### src/rtl/sram_fifo_ctrl.sv
// FIFO controller sequencing an 8x16 1R1W SRAM macro; optional write bypass under SRAM_FIFO_CTRL_BYPASS_EN.
// Latency: write to out_valid is 2 cycles through the SRAM, 1 cycle when a write is bypassed.
// Backpressure: in_ready falls while the SRAM holds RAM_DEPTH entries; reads stall when the 2-entry output buffer would overflow.
module sram_fifo_ctrl #(
    parameter int DATA_WIDTH = 8,
    parameter int ADDR_WIDTH = 4,
    parameter int RAM_DEPTH  = 1 << ADDR_WIDTH
) (
    input  logic                  clk,
    input  logic                  rst_n,
    input  logic                  flush,
    input  logic                  in_valid,
    output logic                  in_ready,
    input  logic [DATA_WIDTH-1:0] in_data,
    output logic                  out_valid,
    input  logic                  out_ready,
    output logic [DATA_WIDTH-1:0] out_data,
    output logic [ADDR_WIDTH:0]   count,
    output logic                  sram_csb0,
    output logic [ADDR_WIDTH-1:0] sram_addr0,
    output logic [DATA_WIDTH-1:0] sram_din0,
    output logic                  sram_csb1,
    output logic [ADDR_WIDTH-1:0] sram_addr1,
    input  logic [DATA_WIDTH-1:0] sram_dout1
);

    localparam int PW = ADDR_WIDTH + 1;
    localparam logic [PW-1:0] DEPTH_P = PW'(RAM_DEPTH);

    logic [PW-1:0]         wptr_q, wptr_d, rptr_q, rptr_d;
    logic                  rd_inflight_q, rd_inflight_d;
    logic [1:0]            buf_cnt_q, buf_cnt_d;
    logic [DATA_WIDTH-1:0] buf0_q, buf0_d, buf1_q, buf1_d;

    logic [PW-1:0]         sram_cnt;
    logic                  push_acc, pop, byp, wr_en, rd_issue, ret;
    logic [2:0]            occ;
    logic [1:0]            cnt_after_pop;
    logic [DATA_WIDTH-1:0] ret_dat;

    always_comb begin
        sram_cnt  = wptr_q - rptr_q;
        in_ready  = rst_n && !flush && (sram_cnt < DEPTH_P);
        out_valid = (buf_cnt_q != 2'd0);
        out_data  = buf0_q;
        pop       = out_valid && out_ready;
        push_acc  = in_valid && in_ready;
`ifdef SRAM_FIFO_CTRL_BYPASS_EN
        // Only when nothing older sits in the SRAM or the read pipe, so order holds.
        byp = push_acc && (sram_cnt == '0) && !rd_inflight_q && (buf_cnt_q != 2'd2);
`else
        byp = 1'b0;
`endif
        wr_en = push_acc && !byp;

        // Buffer slots committed after this cycle's pop; a new read may claim one.
        occ      = {1'b0, buf_cnt_q} + {2'b00, rd_inflight_q} - {2'b00, pop};
        rd_issue = rst_n && !flush && (sram_cnt != '0) && (occ < 3'd2);
        ret      = rd_inflight_q && !flush;

        sram_csb0  = !wr_en;
        sram_addr0 = wr_en ? wptr_q[ADDR_WIDTH-1:0] : '0;
        sram_din0  = wr_en ? in_data : '0;
        sram_csb1  = !rd_issue;
        sram_addr1 = rd_issue ? rptr_q[ADDR_WIDTH-1:0] : '0;
        count      = sram_cnt + PW'(buf_cnt_q) + PW'(rd_inflight_q);

        wptr_d        = wptr_q + PW'(wr_en);
        rptr_d        = flush ? wptr_q : rptr_q + PW'(rd_issue);
        rd_inflight_d = rd_issue;

        buf0_d        = buf0_q;
        buf1_d        = buf1_q;
        cnt_after_pop = buf_cnt_q - {1'b0, pop};
        ret_dat       = ret ? sram_dout1 : in_data;
        if (pop) begin
            buf0_d = buf1_q;
        end
        if (ret || byp) begin
            if (cnt_after_pop == 2'd0) begin
                buf0_d = ret_dat;
            end else begin
                buf1_d = ret_dat;
            end
        end
        buf_cnt_d = flush ? 2'd0 : cnt_after_pop + {1'b0, (ret || byp)};
    end

    always_ff @(posedge clk or negedge rst_n) begin
        if (!rst_n) begin
            wptr_q        <= '0;
            rptr_q        <= '0;
            rd_inflight_q <= 1'b0;
            buf_cnt_q     <= 2'd0;
            buf0_q        <= '0;
            buf1_q        <= '0;
        end else begin
            wptr_q        <= wptr_d;
            rptr_q        <= rptr_d;
            rd_inflight_q <= rd_inflight_d;
            buf_cnt_q     <= buf_cnt_d;
            buf0_q        <= buf0_d;
            buf1_q        <= buf1_d;
        end
    end

endmodule

### config.mk
export PLATFORM = asap7
export DESIGN_NAME = sram_fifo_ctrl
export DESIGN_NICKNAME = d
export VERILOG_FILES = /design/src/rtl/sram_fifo_ctrl.sv
export SDC_FILE = /design/constraint.sdc
export NUM_CORES = 1
export LEC_CHECK = 0
export ABC_AREA = 1
export BUFFER_PORTS_ARGS = -buffer_cell BUFx2_ASAP7_75t_R
export CELL_PAD_IN_SITES_DETAIL_PLACEMENT = 1
export CELL_PAD_IN_SITES_GLOBAL_PLACEMENT = 1
export CORE_ASPECT_RATIO = 1.1
export CORE_MARGIN = 1.2
export CORE_UTILIZATION = 40
export CORNER = BC
export CTS_BUF_LIST = BUFx4_ASAP7_75t_R BUFx8_ASAP7_75t_R BUFx16f_ASAP7_75t_R
export DETAILED_ROUTE_END_ITERATION = 16
export PLACE_DENSITY_LB_ADDON = 0.1
export SLEW_MARGIN = 0
export SYNTH_ARGS = -nofsm -noshare
export SYNTH_HDL_FRONTEND = slang
export SYNTH_SLANG_ARGS = --single-unit
### constraint.sdc
# times in ps, capacitances in fF
create_clock -name clk -period 790 [get_ports clk]
set_clock_uncertainty 5 [all_clocks]
set_input_delay 118.5 -clock clk [delete_from_list [all_inputs] [get_ports clk]]
set_output_delay 118.5 -clock clk [all_outputs]
set_load 2 [all_outputs]
**Word level (Yosys, flattened, before mapping)**

Cells that the tools add are included.

- $mul: 0
- Reductions and logical operators: 14
- Magnitude comparators: 2
- Shift operators: 0
- Mux-type cells: 8
- Div/mod/pow operators: 0
- Bitwise operators: 1
- Add/sub/neg operators: 9
- Equality and inequality tests: 0

Operators by type and width:

| cell | count |
|---|---|
| $mux W8 | 4 |
| $add A5 B1 Y5 | 3 |
| $mux W4 | 2 |
| $logic_and A1 B1 Y1 | 7 |
| $add A5 B2 Y5 | 1 |
| $lt A5 B5 Y1 const B | 1 |
| $mux W5 | 1 |
| $reduce_bool A5 Y1 | 1 |
| $sub A5 B5 Y5 | 1 |
| $add A2 B1 Y3 | 1 |
| $logic_not A1 Y1 | 3 |
| $lt A3 B2 Y1 const B | 1 |
| $sub A3 B1 Y3 | 1 |
| $add A2 B1 Y2 | 1 |
| $logic_not A2 Y1 | 1 |
| $mux W2 | 1 |
| $reduce_and A2 Y1 | 1 |
| $reduce_bool A2 Y1 | 1 |
| $sub A2 B1 Y2 | 1 |
| $not A1 Y1 | 1 |

- Latch bits: 0
- ROM bits: 0
- Bits in registers: 29
- Output and inout bits: 33
- Input port bits: 21
- RAM bits: 0
- Memories kept: 0

**Logic depth before layout (Yosys ltp)**

- Depth in word-level cells: 7
- Gate-level depth with buffers: 14
- Gate-level depth less buffers: 14

**Worst setup path before layout**

No wires, ideal clock.

- Path kind: flip-flop to output port
- Start point: register rptr_q[0]
- End point: output sram_addr0[1]
- Required time: 666.5 ps
- Path buffers: 1
- Stages on the path, launching flop included: 14
- Path slack: 409.6 ps
- Arrival time: 256.9 ps
- Path through: DFFASRHQNx1 > INVx1 > NAND2x1 > INVx1 > FAx1 > AOI21x1 > INVx1 > AOI21x1 > NAND2x1 > NAND2x1 > NAND2x1 > NOR2x2 > BUFx2 > AND2x2

- Longest elaborated chain between the ends: 5

RTL lines:

| element | RTL line | text |
|---|---|---|
| from (decl) | 30 | `logic [PW-1:0] wptr_q, wptr_d, rptr_q, rptr_d;` |
| from (signal assigned) | 99 | `rptr_q <= rptr_d;` |
| $sub A5 B5 Y5 | 42 | `sram_cnt = wptr_q - rptr_q;` |
| $lt A5 B5 Y1 | 43 | `in_ready = rst_n && !flush && (sram_cnt < DEPTH_P);` |
| $logic_and A1 B1 Y1 | 43 |  |
| $logic_and A1 B1 Y1 | 47 | `push_acc = in_valid && in_ready;` |
| $mux W4 | 62 | `sram_addr0 = wr_en ? wptr_q[ADDR_WIDTH-1:0] : '0;` |
| to (decl) | 20 | `output logic [ADDR_WIDTH-1:0] sram_addr0,` |

No other way between the ends.

**Final worst setup path**

- Start point: register rptr_q[0]
- End point: output sram_addr0[0]

Same word-level chain as after synthesis.

==> results.md <==
- Drt first pass iters: 4
- Hold path depth: 1
- CTS tree: done
- Worst endpoint required time: 667 ps
- Skew-Pair Late Insertion Delay: 41 ps
- DR DRC count: 0
- RSZ-0062 raised after global routing: false
- Hold path startpoint: wptr_q[3]$_DFF_PN0_
- Synthesized area per cell: between 0.1 and 0.15 um2
- Register area share after synthesis: between 30 and 40%
- Post-CTS resize count: 0
- Fill cells: 546
- Starting Density: about two fifths
- Synth Cell Area: 29.18 um2
- Max-slew headroom: a little under 70%
- Total congestion overflow: 0
- Most frequent cell after synthesis: INVx1
- CTS Hold Buffers Added: 0
- Worst setup EP type: output pin
- Peak supply drop: ~1500 uV
- Min-Delay Path Class: flop to flop
- Full die area: 119.7 um2
- Reg2reg path depth: 14
- Critical Path AT: between 300 and 400 ps
- Core Area: 69.98 um2
- Final setup vio count: 0
- Critical Setup Path Class: flop to output pin
- Status: completed
- Detailed placer's ending HPWL: between 400 and 500 um
- Root Driver: BUFx4
- First-pass GRT wire length: roughly 950 um
- Power Density: between 10,000 and 15,000 mW/mm2
- Initial DRC count: 40
- Ys async rst share: 100.0%
- Yosys top cell area share: 37.68%
- Nets: approximately 330
- Final Util: about half
- R2R setup slack: around 470 ps
- Hold Path Sink: rptr_q[3]$_DFF_PN0_
- Warnings from Yosys: 1
- Cell taking the most area after synthesis: DFFASRHQNx1
- Die height: around 11 um
- Gpl congestion: between 0.5 and 0.6
- Synthesis-to-layout area growth: 24.59%
- Via density per instance: about 5.6
- Fraction of layout instances using a drive strength above 1: 36.07%
- #FFs+latches synth: 29
- Main combinational cell family by area after synthesis: simple AND/OR/NAND/NOR gates
- Compound-Gate Fraction of Synth Area: about 17%
- Number of max-cap violations: 0
- FP Rows: 32
- Clock Sinks: 29
- Post-Syn Instances: ~220
- Startpoint types: flop
- Reg area: ~11 um2
- WL/cell: between 1.5 and 2 um
- Lkg Pwr: approximately 18 nW
- I/O pin cnt: 54
- Total negative slack: 0 ps
- Deepest clock path buffer count: 2
- Synth Flop Type: DFFASRHQNx1
- Crit Reg-Reg Startpoint: rptr_q[0]$_DFF_PN0_
- R2r endpoint: wptr_q[4]$_DFF_PN0_
- Final Hold Violating Endpoints: 0
- Tcrit/Tclk final: 56.69%
- FMAX: 2.233 GHz
- Via Count: 2,071
- Die W: 10.54 um
- H-tree depth: 2
- Unique cell type count in the Yosys netlist: 31
- # Post-CTS Setup Buffers: 0
- Synth cell count leaders: 41 x INVx1, 29 x DFFASRHQNx1, 23 x NAND2x1
- Gr usage total: between 6 and 7%
- Post-synthesis simple-gate area fraction: between 20 and 30%
- PortBufs: 53
- Max-slew violation count: 0
- Vias in the first global route: ~2,200
- Crit path max fanout: 16
- Post-synthesis adder-cell area fraction: 2.099%
- Largest net degree at the start of global routing: 31
- CTS clk-pin slew, worst paths: between 15 and 20 ps
- Routed Antenna Nets: 0
- Worst Max-Slew Pin Slew: 102.8 ps
- # diodes: 0
- XOR/XNOR share of the synthesized area: 8.796%
- Period minus WS final: around 450 ps
- Area taken by multi-input logic gates: ~15 um2
- Final wirelength: between 500 and 600 um
- Area contributors post-synth: DFFASRHQNx1 38%, XOR2x2 7.7%, NAND2x1 6.9%
- CTS buffer count: 5
==> critical path, cell delays in order, from the launching register on <==
cell and delay (ps):
DFFASRHQNx1 60, INVx1 16, NAND2x1 14, INVx1 11, FAx1 31, AOI21x1 17, INVx1 12, AOI21x1 12
NAND2x1 15, NAND2x1 14, NAND2x1 17, NOR2x2 22, AND2x2 24, BUFx2 16
==> power by group <==
group / switching [mW] / total (mW) / leakage [nW] / internal (mW)
clock network: 0.0211 / 0.0379 / 0.511 / 0.0168
registers: 0.0244 / 0.109 / 3.38 / 0.0845
logic: 0.124 / 0.242 / 14.4 / 0.118
==> registers in the layout, indices dropped and copies added (netlist names) <==
signal	cells
out_data	8
buf_cnt_q	2
buf1_q	8
rd_inflight_q	1
rptr_q	5
wptr_q	5
==> through the flow <==
step	hold slack [ps]	std cells	total power, mW	setup WS (ps)	instance area, um2
final	40.28	369	0.3886	342.1	36.35
after global routing	40.47	369	0.4050	327.1	36.35
after CTS	39.82	369	0.3921	341.3	36.35
after detailed placement	42.18	361	0.3540	387.0	35.63
after global placement	41.47	361	0.3529	386.8	35.63
after floorplan	38.77	249	0.3052	409.6	30.40
==> how the worst max path moves through the flow <==
stage                             start             to  slack (ps)  cells after the start
CTS                 rptr_q[0]$_DFF_PN0_  sram_addr0[0]         341                     13
global route        rptr_q[0]$_DFF_PN0_  sram_addr0[0]         327                     13
floorplan           rptr_q[0]$_DFF_PN0_  sram_addr0[1]         410                     13
global placement                  rst_n  sram_addr0[0]         387                      6
detailed placement  rptr_q[0]$_DFF_PN0_  sram_addr0[0]         387                     13
finish              rptr_q[0]$_DFF_PN0_  sram_addr0[0]         342                     13
==> area by class of cell <==
type / instances / share of cell area [%]
Multi-Input combinational cell: 140 / 42.64
Sequential cell: 29 / 30.24
Timing Repair Buffer: 53 / 10.63
Inverter: 46 / 5.897
Tap cell: 64 / 5.134
Tie cell: 29 / 3.490
Clock buffer: 5 / 1.404
Clock inverter: 3 / 0.5616
==> per-layer routing <==
| layer | track usage (%) | share of wire (%) | vias to the layer above | wire (um) |
|---|---|---|---|---|
| M1 | - | - | 819 | - |
| M6 | 0 | 0 | 0 | 0 |
| M2 | 12.18 | 37 | 1128 | 216 |
| M3 | 12.82 | 48 | 94 | 277 |
| M5 | 2.422 | 5.9 | 0 | 34 |
| M4 | 3.027 | 8.8 | 30 | 51 |
| M7 | 0 | 0 | - | 0 |
==> cells by family after synthesis <==
group,after synthesis
adder cells (fa/ha/maj),3
AND/OR/NAND/NOR,79
other,1
buffers and inverters,51
AO/OA/AOI/OAI,42
XOR/XNOR,16
flip-flops,29
==> placed cells by master (no fill, tap or decap) <==
| cell type | instances |
|---|---|
| INVx3 | 3 |
| DFFASRHQNx1 | 29 |
| OA21x2 | 9 |
| INVx2 | 4 |
| AO21x1 | 6 |
| FAx1 | 3 |
| NAND2x1 | 23 |
| BUFx2 | 53 |
| NOR2x2 | 2 |
| INVx5 | 1 |
| AO22x1 | 1 |
| NAND3x1 | 1 |
| NOR3x1 | 3 |
| AND4x1 | 1 |
| NOR2x1 | 20 |
| TIEHIx1 | 29 |
| AND3x1 | 11 |
| AOI21x1 | 8 |
| INVx1 | 41 |
| NAND2x2 | 2 |
| OR2x2 | 1 |
| OAI22x1 | 1 |
| XNOR2x2 | 2 |
| XOR2x2 | 14 |
| AO221x1 | 8 |
| AND2x2 | 14 |
| OR3x1 | 1 |
| BUFx4 | 5 |
| OAI21x1 | 9 |
No activity file was read; power rests on OpenSTA's default activity.
